## src/rtl/sync_pixel_fifo_if.sv

```systemverilog
// Write/read handshake and status bundle for sync_pixel_fifo.
// The master side drives the requests and the slave (FIFO) side returns data and flags.
interface sync_pixel_fifo_if #(
    parameter int DATA_WIDTH = 12,
    parameter int ADDR_WIDTH = 4
);
    logic                  clear;
    logic                  wren;
    logic [DATA_WIDTH-1:0] DataIn;
    logic                  rden;
    logic [DATA_WIDTH-1:0] DataOut;
    logic                  DataValid;
    logic                  full;
    logic                  empty;
    logic                  almost_full;
    logic                  almost_empty;
    logic [ADDR_WIDTH:0]   level;
    logic                  overflow;
    logic                  underflow;

    modport master (
        output clear, wren, DataIn, rden,
        input  DataOut, DataValid, full, empty, almost_full, almost_empty,
               level, overflow, underflow
    );

    modport slave (
        input  clear, wren, DataIn, rden,
        output DataOut, DataValid, full, empty, almost_full, almost_empty,
               level, overflow, underflow
    );
endinterface

```

## src/rtl/sync_pixel_fifo.sv

```systemverilog
// Single-clock RGB444 pixel FIFO. Every entry is usable, and the depth is a power of two.
// The read path is either registered (1-cycle latency) or first-word-fall-through.
module sync_pixel_fifo #(
    parameter int DATA_WIDTH = 12,
    parameter int ADDR_WIDTH = 4,
    parameter int AF_THRESH  = 12,
    parameter int AE_THRESH  = 2,
    parameter bit FWFT       = 1'b0
) (
    input logic              clk,
    input logic              rst,
    sync_pixel_fifo_if.slave fifo
);
    localparam int DEPTH = 2**ADDR_WIDTH;
    localparam int PW    = ADDR_WIDTH + 1;

    logic [DATA_WIDTH-1:0] mem [DEPTH];
    logic [PW-1:0]         wrptr, rdptr, lvl;
    logic                  full_w, empty_w, run, wr_ok, rd_ok;
    logic                  ovf_q, udf_q;

    // The extra wrap bit on each pointer tells a full FIFO apart from an empty one.
    assign lvl     = wrptr - rdptr;
    assign empty_w = (wrptr == rdptr);
    assign full_w  = (wrptr[ADDR_WIDTH] != rdptr[ADDR_WIDTH]) &&
                     (wrptr[ADDR_WIDTH-1:0] == rdptr[ADDR_WIDTH-1:0]);
    assign run     = !rst && !fifo.clear;
    assign wr_ok   = run && fifo.wren && !full_w;
    assign rd_ok   = run && fifo.rden && !empty_w;

    always_ff @(posedge clk) begin
        if (rst || fifo.clear) begin
            wrptr <= '0;
            rdptr <= '0;
            ovf_q <= 1'b0;
            udf_q <= 1'b0;
        end else begin
            if (wr_ok) wrptr <= wrptr + PW'(1);
            if (rd_ok) rdptr <= rdptr + PW'(1);
            if (fifo.wren && full_w)  ovf_q <= 1'b1;
            if (fifo.rden && empty_w) udf_q <= 1'b1;
        end
    end

    always_ff @(posedge clk) begin
        if (wr_ok) mem[wrptr[ADDR_WIDTH-1:0]] <= fifo.DataIn;
    end

    if (FWFT) begin : g_fwft
        assign fifo.DataOut   = mem[rdptr[ADDR_WIDTH-1:0]];
        assign fifo.DataValid = !empty_w;
    end else begin : g_std
        logic [DATA_WIDTH-1:0] dout_q;
        logic                  dv_q;
        // DataOut survives a flush and is only zeroed by reset.
        always_ff @(posedge clk) begin
            if (rst) begin
                dout_q <= '0;
                dv_q   <= 1'b0;
            end else if (fifo.clear) begin
                dv_q   <= 1'b0;
            end else begin
                dv_q <= rd_ok;
                if (rd_ok) dout_q <= mem[rdptr[ADDR_WIDTH-1:0]];
            end
        end
        assign fifo.DataOut   = dout_q;
        assign fifo.DataValid = dv_q;
    end

    assign fifo.level        = lvl;
    assign fifo.full         = full_w;
    assign fifo.empty        = empty_w;
    assign fifo.almost_full  = (lvl >= PW'(AF_THRESH));
    assign fifo.almost_empty = (lvl <= PW'(AE_THRESH));
    assign fifo.overflow     = ovf_q;
    assign fifo.underflow    = udf_q;
endmodule

```

## src/flat_wrapper.sv

```systemverilog
// flat-port wrapper written by rule: the top's interface ports become plain ports
module sync_pixel_fifo_flat 
#(
    parameter int DATA_WIDTH = 12,
    parameter int ADDR_WIDTH = 4,
    parameter int AF_THRESH  = 12,
    parameter int AE_THRESH  = 2,
    parameter bit FWFT       = 1'b0
)
  (clk, rst, fifo_clear, fifo_wren, fifo_DataIn, fifo_rden, fifo_DataOut, fifo_DataValid, fifo_full, fifo_empty, fifo_almost_full, fifo_almost_empty, fifo_level, fifo_overflow, fifo_underflow);
  sync_pixel_fifo_if #(.DATA_WIDTH(DATA_WIDTH), .ADDR_WIDTH(ADDR_WIDTH)) fifo_i ();
  input logic clk;
  input logic rst;
  input wire logic [$bits(fifo_i.clear)-1:0] fifo_clear;
  input wire logic [$bits(fifo_i.wren)-1:0] fifo_wren;
  input wire logic [$bits(fifo_i.DataIn)-1:0] fifo_DataIn;
  input wire logic [$bits(fifo_i.rden)-1:0] fifo_rden;
  output wire logic [$bits(fifo_i.DataOut)-1:0] fifo_DataOut;
  output wire logic [$bits(fifo_i.DataValid)-1:0] fifo_DataValid;
  output wire logic [$bits(fifo_i.full)-1:0] fifo_full;
  output wire logic [$bits(fifo_i.empty)-1:0] fifo_empty;
  output wire logic [$bits(fifo_i.almost_full)-1:0] fifo_almost_full;
  output wire logic [$bits(fifo_i.almost_empty)-1:0] fifo_almost_empty;
  output wire logic [$bits(fifo_i.level)-1:0] fifo_level;
  output wire logic [$bits(fifo_i.overflow)-1:0] fifo_overflow;
  output wire logic [$bits(fifo_i.underflow)-1:0] fifo_underflow;
  assign fifo_i.clear = fifo_clear;
  assign fifo_i.wren = fifo_wren;
  assign fifo_i.DataIn = fifo_DataIn;
  assign fifo_i.rden = fifo_rden;
  assign fifo_DataOut = fifo_i.DataOut;
  assign fifo_DataValid = fifo_i.DataValid;
  assign fifo_full = fifo_i.full;
  assign fifo_empty = fifo_i.empty;
  assign fifo_almost_full = fifo_i.almost_full;
  assign fifo_almost_empty = fifo_i.almost_empty;
  assign fifo_level = fifo_i.level;
  assign fifo_overflow = fifo_i.overflow;
  assign fifo_underflow = fifo_i.underflow;
  sync_pixel_fifo #(.DATA_WIDTH(DATA_WIDTH), .ADDR_WIDTH(ADDR_WIDTH), .AF_THRESH(AF_THRESH), .AE_THRESH(AE_THRESH), .FWFT(FWFT)) u_core (.clk(clk), .rst(rst), .fifo(fifo_i));
endmodule
```

## config.mk

```make
export PLATFORM = ihp-sg13g2
export DESIGN_NAME = sync_pixel_fifo_flat
export DESIGN_NICKNAME = d
export VERILOG_FILES = /design/src/rtl/sync_pixel_fifo_if.sv /design/src/rtl/sync_pixel_fifo.sv /design/src/flat_wrapper.sv
export SDC_FILE = /design/constraint.sdc
export NUM_CORES = 1
export LEC_CHECK = 0
export BUFFER_PORTS_ARGS = -buffer_cell sg13g2_buf_4
export CORE_MARGIN = 22
export CORE_UTILIZATION = 55
export DETAILED_ROUTE_END_ITERATION = 10
export PLACE_DENSITY = 0.73
export SLEW_MARGIN = 20
export SYNTH_ARGS = -nofsm -noshare
export SYNTH_HDL_FRONTEND = slang
export SYNTH_SLANG_ARGS = --single-unit
```

## constraint.sdc

```tcl
create_clock -name clk -period 2.55 [get_ports clk]
set_clock_uncertainty 0.15 [all_clocks]
set_input_delay 0 -clock clk [delete_from_list [all_inputs] [get_ports clk]]
set_output_delay 0 -clock clk [all_outputs]
set_load 0.03 [all_outputs]
```

# Word-level counts from Yosys, hierarchy flattened
# Memory sizes are Yosys's and may differ from the RTL's. A register that Yosys moved wholly into a read port is not among the register bits.
# Cells that the tools add are included.
op_classes:
  n_addsub: 3
  n_lt_le_gt_ge: 2
  n_eq_ne: 3
  n_mux: 2
  bitwise_logic: 1
  reduce_logical: 15
op_table:
  columns: ["operator", "n"]
  rows:
  - ["5-bit by 1-bit adder with 5-bit output, second input constant", 2]
  - ["1-bit logical AND", 8]
  - ["5-bit == test", 1]
  - ["5-bit by 4-bit greater-or-equal comparator with 1-bit output, second input constant", 1]
  - ["5-bit by 2-bit less-or-equal comparator with 1-bit output, second input constant", 1]
  - ["5-bit subtractor", 1]
  - ["4-bit == test", 1]
  - ["1-bit logical NOT", 4]
  - ["1-bit 2-to-1 mux", 2]
  - ["2-bit AND reduction", 1]
  - ["2-bit OR reduction", 1]
  - ["1-bit logical OR", 1]
  - ["1-bit inequality test", 1]
  - ["1-bit inverter", 1]
word_totals:
  ff_bits: 13
  mem_bits_rw: 192
  in_bits: 17
  out_inout_bits: 24
  elab_cells: 32
  n_memories: 1
mem_list:
  columns: ["name", "depth", "word_bits", "rd", "rd_ports_with_merged_regs", "wr", "line", "source"]
  rows:
  - ["u_core.mem", 16, 12, 1, 1, 1, "sync_pixel_fifo.sv:17", "logic [DATA_WIDTH-1:0] mem [DEPTH];"]

# Longest topological paths before layout
# Gate-level depths: netlist (run 1).
logic_depth:
  depth_word: 6
  ltp_mapped: 11
  mapped_depth_nobuf: 7

# Worst setup path after synthesis (run 1)
# Ideal clock, no wire load.
synth_path:
  path_type: "register to register"
  from: "register u_core.wrptr[1]"
  to: "memory u_core.mem[1][10]"
  setup_ns: 0.122
  t_arrival_ns: 1.376
  t_required_ns: 2.278
  slack_ns: 0.901
  path_stages_with_launch: 12
  n_path_buf: 4
  synth_period_minus_slack_ns: 1.649
  path_cell_list: "dfrbpq_1 -> buf_16 -> xnor2_1 -> and4_2 -> nand2b_2 -> buf_8 -> inv_8 -> nor4_2 -> and2_1 -> buf_2 -> buf_8 -> mux2_1"
synth_between:
  elab_chain_len: 6
synth_lines:
  columns: ["element", "line", "source"]
  rows:
  - ["start, declared", "sync_pixel_fifo.sv:18", "logic [PW-1:0] wrptr, rdptr, lvl;"]
  - ["start signal, assigned", "sync_pixel_fifo.sv:38", "if (wr_ok) wrptr <= wrptr + PW'(1);"]
  - ["4-bit == test", "sync_pixel_fifo.sv:26", "(wrptr[ADDR_WIDTH-1:0] == rdptr[ADDR_WIDTH-1:0]);"]
  - ["1-bit logical AND", "sync_pixel_fifo.sv:25", "assign full_w = (wrptr[ADDR_WIDTH] != rdptr[ADDR_WIDTH]) &&"]
  - ["named net fifo_full", "flat_wrapper.sv:20", "output wire logic [$bits(fifo_i.full)-1:0] fifo_full;"]
  - ["1-bit logical NOT", "sync_pixel_fifo.sv:28", "assign wr_ok = run && fifo.wren && !full_w;"]
  - ["1-bit logical AND", "sync_pixel_fifo.sv:28", null]
  - ["1-bit 2-to-1 mux", "sync_pixel_fifo.sv:46", "if (wr_ok) mem[wrptr[ADDR_WIDTH-1:0]] <= fifo.DataIn;"]
  - ["1-bit 2-to-1 mux (implied by the code)", "sync_pixel_fifo.sv:46", null]
  - ["end, declared", "sync_pixel_fifo.sv:17", null]
# The timed path passes the listed nets, and every way through them passes these cells.

# Worst setup path after layout (run 1)
layout_path:
  from: "register u_core.wrptr[1]"
  to: "memory u_core.mem[13][6]"
layout_between:
  elab_chain_len: 6
layout_lines:
  columns: ["element", "line"]
  rows:
  - ["4-bit == test", "sync_pixel_fifo.sv:26"]
  - ["1-bit logical AND", "sync_pixel_fifo.sv:25"]
  - ["1-bit logical NOT", "sync_pixel_fifo.sv:28"]
  - ["1-bit logical AND", "sync_pixel_fifo.sv:28"]
  - ["1-bit 2-to-1 mux", "sync_pixel_fifo.sv:46"]
  - ["1-bit 2-to-1 mux (implied by the code)", "sync_pixel_fifo.sv:46"]
# Several ways; a longest one is shown, not always the timed one.

==> results.toml, run 1 <==
[status]
status = "completed"

[synth]
syn_area_mm2 = 0.0186
yosysWarningCount = 1
yosysTopAreaCellShare = 0.570
syn_area_per_cell_um2 = 25.8
synth_area_leaders = "dfrbpq_1 57%, mux2_1 20%, mux4_1 9.8%"
ys_types = 34
synth_seq_cells = 217
ys_seq_area_frac = 0.570
synth_top_cell_by_area = "dfrbpq_1"
syn_inst = 722

[finish]
fillers = 1446
final_area_mm2 = 0.0223
stdcell_count = 1037
antennaDiodeCount = 0
final_nets = 1054
drive_above_1_share = 0.0935
utilization = 0.670
syn2layout_area_growth_pct = 19.9

[setup_path]
slowest_delay_ps = 590
crit_type = "reg2reg"
path_max_fanout = 8
timing.critical_path.from_type = "flop"
path_cells = "xnor2_1, and4_2, nand2b_2, inv_8, nor4_2, nand3_1, buf_1, mux2_1"
arrival_ps = 2340
end_kind = "flop"
crit_buf_inv = 2
cpLargestDelayFamily = "simple AND/OR/NAND/NOR gates"
r2r_start = "u_core.wrptr[1]$_SDFFE_PP0P_"
cp_slowest_cell = "nand3_1"
crit_start = "u_core.wrptr[1]$_SDFFE_PP0P_"
cp.required_ps = 2580

[place]
gp_congestion = 0.489
io_buffer_count = 40
dpl-instance-area_mm2 = 0.0206
hpwl_um = 24300
placed_cells = 983

[pwr]
p_per_area_mw_per_mm2 = 353
max-vdd-ir-drop_mv = 4.27
power_leakage_nw = 843
fin_total_pwr_mw = 7.89

[routing]
vias = 6109
first_pass_iters = 4
drtIter0Drc = 241
wl_um = 32800
ant_nets = 0
metal2_length_um = 17300
dr_wl_metal3_um = 15200
detail_route.wl_per_cell_um = 31.6
drcViolationCount = 0
vias_per_cell = 5.89
wl_metal4_um = 300

[timing]
hold_violations = 0
grt_setup_unrepaired = "false"
setup_viol = 0
period_share = 0.906
drv_fanout = 0
relSlewSlack = 0.766
finalSetupTns_ps = 0
max_freq_mhz = 433
post-route-min-period_ps = 2310
worstMarginPinSlew_ps = 588
slew_violations = 0

[cts]
numCtsBuffers = 33
root_buffer = "buf_8"
insertion_delay_ps = 300
clkTransAtPathRegs_ps = 30
cts-resized-gates = 0
cts.sinks = 217
ctsHtreeMaxLevel = 2
cts_tree = "built"
cts_max_path_buffers = 3

[hold_path]
min_from = "fifo_DataIn[4]"
min_path_type = "in2reg"

[die]
rows = 48
start_util = 0.559
dieArea_mm2 = 0.0520
ios = 41
die_w_um = 228
nWellTaps = 0
core_area_mm2 = 0.0334
die_height_um = 228

[global_routing]
grtUsagemetal3 = 0.142
grt.metal4_usage = 0
metal2_usage = 0.204
track_usage = 0.0848
antenna_found_initial = 0
grt_pass1_wl_um = 50600
grt_max_degree = 9
grt_most_used_layer = "Metal2"
grt_pass1_vias = 6763
grt.overflow.total = 0

[run]
max_cap_viol_count = 0
[what timing repair did]
action                                 in CTS  in global routing
hold buffers                               19                  0
setup buffers                               0                  0
endpoints found under the hold margin     136                  0
[power breakdown]
part	switching, mW	total, mW	internal, mW
registers	0.0408	4.79	4.75
clock network	0.959	2.75	1.79
logic	0.162	0.348	0.186
total	1.16	7.89	6.73
[layer usage]
layer	share of wire	vias to the layer above
Metal4	0.0091	2
Metal2	0.53	2846
Metal5	0.000030	-
Metal1	-	3201
Metal3	0.46	60
[tightest hold or removal path, cell delays in order]
cell	delay [ps]
dlygate4sd3_1	360
buf_4	80
mux2_1	100
[sequential cells by signal, indices dropped and copies added (netlist names)]
register and cells:
u_core.mem 192, u_core.fifo.DataOut 12, u_core.rdptr 5, u_core.wrptr 5
u_core.fifo.DataValid 1, u_core.fifo.overflow 1, u_core.fifo.underflow 1
[metrics by stage]
stage                     hold slack (ps)  setup WS (ps)
after global routing                  106            138
after floorplan                     -30.4            901
after CTS                             108            295
final                                 123            240
after detailed placement             41.0            306
after global placement               39.3            423
[path summary, 6_finish.rpt]
path                                                       endpoint  slack, ps  cells past startpoint
worst max-delay path                    u_core.mem[13][6]$_DFFE_PP_        240                      8
worst min-delay path                     u_core.mem[0][4]$_DFFE_PP_        120                      3
worst max register to register          u_core.mem[13][6]$_DFFE_PP_        240                      8
worst min register to register  u_core.fifo.DataOut[6]$_SDFFE_PP0P_        140                      2
[cell usage after synthesis, drive strengths merged]
cell type	count
nor2b	7
mux2	204
nand4	3
inv	9
mux4	48
and2	5
dfrbpq	217
nand3	7
nor2	17
a21oi	30
tiehi	1
xor2	7
nor3	3
nor4	3
nand2b	18
buf	74
xnor2	12
and4	1
a21o	1
o21ai	14
nand2	40
or2	1
[kinds of logic after synthesis]
group | count (synthesis) | synth area share
multiplexers | 252 | 0.297
AND/OR/NAND/NOR | 105 | 0.0501
flip-flops | 217 | 0.570
AO/OA/AOI/OAI | 45 | 0.0224
buffers and inverters | 83 | 0.0451
XOR/XNOR | 19 | 0.0148
other | 1 | 0.000389
[layout make-up]
type	instances	area (um2)	area share
Multi-Input combinational cell	421	7160	0.320
Timing Repair Buffer	138	1480	0.0662
Clock inverter	1	5.44	0.000244
Sequential cell	217	10600	0.476
Clock buffer	34	1430	0.0642
Inverter	9	61.7	0.00276
Tie cell	217	1570	0.0705
[cells in the final DEF (no fill, tap or decap)]
master / n
inv_1: 9
a21oi_2: 1
dfrbpq_1: 217
xnor2_1: 12
buf_4: 40
buf_16: 29
dlygate4sd3_1: 19
a21oi_1: 29
nor4_1: 1
or2_1: 1
nor3_2: 2
nor4_2: 2
nand2_1: 36
o21ai_1: 14
and2_1: 5
xor2_1: 7
buf_2: 8
a21o_1: 1
nand2_2: 4
buf_1: 71
nor3_1: 1
nor2_2: 2
nand4_1: 3
nand2b_1: 17
nand2b_2: 1
nor2b_1: 6
nor2_1: 15
and4_2: 1
mux4_1: 48
tiehi: 217
nor2b_2: 1
nand3_1: 7
inv_8: 1
mux2_1: 204
buf_8: 5
(Power assumes the default switching activity.)
==> run 2, diff against run 1 <==
--- a/config.mk
+++ b/config.mk
@@ -10,6 +10,7 @@
 export CORE_UTILIZATION = 55
 export DETAILED_ROUTE_END_ITERATION = 10
 export PLACE_DENSITY = 0.73
+export SKIP_LAST_GASP = 1
 export SLEW_MARGIN = 20
 export SYNTH_ARGS = -nofsm -noshare
 export SYNTH_HDL_FRONTEND = slang
==> constraint.sdc (replaced) <==
create_clock -name clk -period 2.55 [get_ports clk]
set_clock_uncertainty 0.15 [all_clocks]
set_input_delay 0.1275 -clock clk [delete_from_list [all_inputs] [get_ports clk]]
set_output_delay 0.1275 -clock clk [all_outputs]
set_load 0.03 [all_outputs]
==> results.toml, run 2 (same netlist as run 1, synthesis figures left out) <==
[status]
status = "completed"

[setup_path]
path_max_fanout = 8
timing.critical_path.from_type = "flop"
crit_start = "u_core.wrptr[1]$_SDFFE_PP0P_"
arrival_ps = 2250
r2r_start = "u_core.wrptr[1]$_SDFFE_PP0P_"
end_kind = "flop"
cp.required_ps = 2580
crit_type = "reg2reg"

[routing]
detail_route.wl_per_cell_um = 32.4
drcViolationCount = 0
vias = 6193
ant_nets = 0
drtIter0Drc = 274
wl_um = 33400
vias_per_cell = 6.00
first_pass_iters = 4

[cts]
clkTransAtPathRegs_ps = 30
cts_max_path_buffers = 3
insertion_delay_ps = 300
post-cts-setup-buffers = 0
root_buffer = "buf_8"
cts_tree = "built"
numCtsBuffers = 33
ctsHtreeMaxLevel = 2
cts.sinks = 217

[finish]
largest_register_ffs = 192
seqCellArea_mm2 = 0.0106
syn2layout_area_growth_pct = 19.5
multi_input_area_mm2 = 0.00716
utilization = 0.668
drive_above_1_share = 0.0910
final_nets = 1050
antennaDiodeCount = 0
fillers = 1449
final_cell_mix = "217 x dfrbpq_1, 217 x tiehi, 204 x mux2_1"

[global_routing]
grt_pass1_wl_um = 51700
grt_pass1_vias = 6980
track_usage = 0.0868
grt.overflow.total = 0
grt_max_degree = 9
antenna_found_initial = 0

[timing]
post-route-min-period_ps = 2220
setup_viol = 0
slew_violations = 0
drv_fanout = 0
worstMarginPinSlew_ps = 548
finalSetupTns_ps = 0
grt_setup_unrepaired = "false"
relSlewSlack = 0.781
max_freq_mhz = 451
hold_violations = 0
period_share = 0.869

[die]
nWellTaps = 0
ios = 41
dieArea_mm2 = 0.0520
die_height_um = 228
core_area_mm2 = 0.0334
die_w_um = 228
start_util = 0.559
rows = 48

[place]
hpwl_um = 24700
gp_congestion = 0.489
io_buffer_count = 40

[pwr]
fin_total_pwr_mw = 7.90
p_per_area_mw_per_mm2 = 355
power_leakage_nw = 850
max-vdd-ir-drop_mv = 3.88

[hold_path]
min_from = "fifo_DataIn[6]"
min_path_type = "in2reg"

[run]
max_cap_viol_count = 0
-- run 2: cell type report --
cell class	instances	share of cell area
clock inverter	1	0.000244
multi-input combinational	421	0.321
clock buffer	34	0.0644
sequential	217	0.477
timing repair buffer	134	0.0632
tie	217	0.0707
inverter	9	0.00277
-- run 2: repair_timing --
action | CTS | global route
gates resized for setup | 0 | 0
hold endpoints to repair | 35 | 0
hold buffers | 15 | 0
-- run 2: worst max-delay path, stage by stage, from the launching register on --
cell	delay [ps]
dfrbpq_1	280
xnor2_1	180
and4_2	170
nand2b_2	90
inv_8	50
nor4_2	270
nand3_1	450
buf_1	270
mux2_1	180
-- run 2: metal layers --
layer	part of all wire	GRT usage	wire, um
Metal5	0	0	0
Metal4	0.020	0.00128	684
Metal3	0.46	0.145	15500
Metal2	0.52	0.207	17300
-- run 2: power by group --
group	switching [mW]	internal [mW]
registers	0.0446	4.75
logic	0.166	0.182
clock network	0.963	1.79
total	1.17	6.72
-- run 2: worst paths after layout --
check,to,slack (ps),cells past startpoint
hold reg to reg,u_core.fifo.DataOut[11]$_SDFFE_PP0P_,130,2
setup / recovery,u_core.mem[13][4]$_DFFE_PP_,330,8
setup reg to reg,u_core.mem[13][4]$_DFFE_PP_,330,8
hold / removal,u_core.mem[0][6]$_DFFE_PP_,50,3
-- run 2: per-stage QoR --
| stage | hold slack (ps) | instances | setup slack, ps | area, um2 |
|---|---|---|---|---|
| 4_1_cts | 19.6 | 1033 | 359 | 22300 |
| 3_5_place_dp | 130 | 983 | 380 | 20600 |
| 3_3_place_gp | 125 | 983 | 451 | 20600 |
| 2_1_floorplan | 97.1 | 938 | 872 | 20200 |
| 6_report | 46.9 | 1033 | 333 | 22300 |
| 5_1_grt | 32.6 | 1033 | 226 | 22300 |
==> run 3, diff against run 2 <==
--- a/config.mk
+++ b/config.mk
@@ -5,8 +5,9 @@
 export SDC_FILE = /design/constraint.sdc
 export NUM_CORES = 1
 export LEC_CHECK = 0
+export ABC_AREA = 1
 export BUFFER_PORTS_ARGS = -buffer_cell sg13g2_buf_4
-export CORE_MARGIN = 22
+export CORE_MARGIN = 20
 export CORE_UTILIZATION = 55
 export DETAILED_ROUTE_END_ITERATION = 10
 export PLACE_DENSITY = 0.73
==> results.toml, run 3 <==
[status]
status = "completed"

[cts]
cts_max_path_buffers = 3
ctsHtreeMaxLevel = 2
cts_tree = "built"
clkTransAtPathRegs_ps = 30
cts.sinks = 217
ctsHoldBuffers = 15
post-cts-setup-buffers = 0
numCtsBuffers = 33
insertion_delay_ps = 300
root_buffer = "buf_8"
cts-resized-gates = 0

[global_routing]
grt.overflow.total = 0
grt_max_degree = 9
grt_pass1_vias = 9720
antenna_found_initial = 0
track_usage = 0.117
grt_pass1_wl_um = 70000

[timing]
timing.final.ws_setup_ps = 281
worstMarginPinSlew_ps = 398
max_freq_mhz = 441
grt_setup_unrepaired = "false"
post-route-min-period_ps = 2270
slew_violations = 0
finalSetupTns_ps = 0
period_share = 0.890
hold_ws_ps = 44.4
setup_viol = 0
relSlewSlack = 0.841
hold_violations = 0
drv_fanout = 0

[hold_path]
min_path_type = "in2reg"
hold_path_depth = 4
whs_endpoint = "u_core.mem[8][10]$_DFFE_PP_"
min_from = "fifo_DataIn[10]"

[routing]
detail_route.wl_per_cell_um = 28.6
ant_nets = 0
vias_per_cell = 5.88
vias = 9594
drcViolationCount = 0
first_pass_iters = 4
wl_um = 46600
drtIter0Drc = 648

[setup_path]
end_kind = "flop"
cp.required_ps = 2560
timing.critical_path.from_type = "primary input"
slowest_delay_ps = 430
worst_r2r_endpoint = "u_core.fifo.DataOut[6]$_SDFFE_PP0P_"
r2r_start = "u_core.rdptr[1]$_SDFFE_PP0P_"
arrival_ps = 2280
cp_slowest_cell = "dlygate4sd3_1"
path_cells = "dlygate4sd3_1, buf_4, nor2_2, dlygate4sd3_1, nand2_1, inv_1, nand2_2, nor2_2, nand2_2, buf_1, buf_1, o21ai_1"
crit_type = "in2reg"
path_max_fanout = 8
reg2reg_setup_slack_ps = 470
reg2regPathDepth = 11
crit_start = "fifo_clear"

[synth]
syn_inst = 1294
ys_types = 28
synth_top_cell_by_area = "dfrbpq_1"
synth_area_leaders = "dfrbpq_1 53%, nand2_1 13%, nand3_1 9.9%"
syn_area_per_cell_um2 = 15.4
synth_common_cells = "358 x nand2_1, 217 x dfrbpq_1, 216 x nand3_1"
yosysWarningCount = 1
syn_area_mm2 = 0.0199
synthFlopType = "dfrbpq_1"
yosysMostFrequentCell = "nand2_1"
synth_seq_cells = 217
ys_seq_area_frac = 0.535
yosysTopAreaCellShare = 0.535

[finish]
fillers = 1778
utilization = 0.672
syn2layout_area_growth_pct = 18.7
antennaDiodeCount = 0
final_nets = 1649
drive_above_1_share = 0.0686
final_cell_mix = "358 x nand2_1, 217 x dfrbpq_1, 217 x tiehi"
largest_register_ffs = 192
stdcell_count = 1632
layout_commonest_cell = "nand2_1"

[die]
dieArea_mm2 = 0.0530
die_height_um = 230
ios = 41
core_area_mm2 = 0.0351
rows = 49
nWellTaps = 0
die_w_um = 230
start_util = 0.566

[place]
placed_cells = 1582
dp_worst_setup_slack_ps = 538
gp_congestion = 0.515
io_buffer_count = 40
hpwl_um = 36100

[pwr]
p_per_area_mw_per_mm2 = 326
max-vdd-ir-drop_mv = 14.6
power_leakage_nw = 839

[run]
max_cap_viol_count = 0
-- run 3: cell count changes after synthesis, moves of 48 or more --
| cell | previous run | this run |
|---|---|---|
| nand3_1 | 7 | 216 |
| nand2b_1 | 17 | 83 |
| mux2_1 | 204 | 0 |
| mux4_1 | 48 | 0 |
| nand2_1 | 36 | 358 |
| o21ai_1 | 14 | 115 |
-- run 3: cells by family after synthesis --
group                     count (synthesis)  synth area share
xor gates and xnor gates                 10           0.00730
other                                     1          0.000365
and+or+nand+nor                         734             0.304
buffers and inverters                   144            0.0676
DFF                                     217             0.535
AOI/OAI and AO/OA                       188            0.0863
-- run 3: per-layer routing --
layer / track usage / wire (um) / share of wire
Metal2: 0.271 / 22100 / 0.47
Metal3: 0.203 / 22600 / 0.48
Metal4: 0.000250 / 1940 / 0.042
Metal5: 0 / 0 / 0
-- run 3: worst max-delay path: cells and delay by family --
kind,cells,cell delay (ps)
compound gates,1,140
buf+inv,6,1380
simple gates,5,640
-- run 3: power breakdown --
group / internal (mW) / switching, mW
registers: 4.68 / 0.0225
logic: 0.0766 / 0.146
clock network: 1.79 / 0.989
total: 6.54 / 1.16
-- run 3: per-stage QoR --
stage	area (um2)	total power [mW]
after floorplan	21400	4.86
after global placement	21900	4.93
after detailed placement	21900	4.94
after CTS	23600	7.69
after global routing	23600	7.85
final	23600	7.70
-- run 3: layout make-up --
class	instances	area, um2	share of cell area
Sequential cell	217	10600	0.451
Clock inverter	1	5.44	0.000231
Tie cell	217	1570	0.0667
Inverter	45	249	0.0105
Clock buffer	34	1430	0.0608
Timing Repair Buffer	186	1810	0.0765
Multi-Input combinational cell	932	7900	0.335
-- run 3: how the worst max path moves through the flow --
| stage | to | slack (ps) | cells after the start |
|---|---|---|---|
| after detailed placement | u_core.fifo.DataOut[6]$_SDFFE_PP0P_ | 540 | 11 |
| final | u_core.mem[9][3]$_DFFE_PP_ | 280 | 12 |
| after global routing | u_core.mem[2][4]$_DFFE_PP_ | 150 | 12 |
| after CTS | u_core.mem[2][6]$_DFFE_PP_ | 340 | 12 |
| after floorplan | u_core.mem[10][10]$_DFFE_PP_ | 960 | 9 |
| after global placement | u_core.fifo.DataOut[6]$_SDFFE_PP0P_ | 540 | 11 |
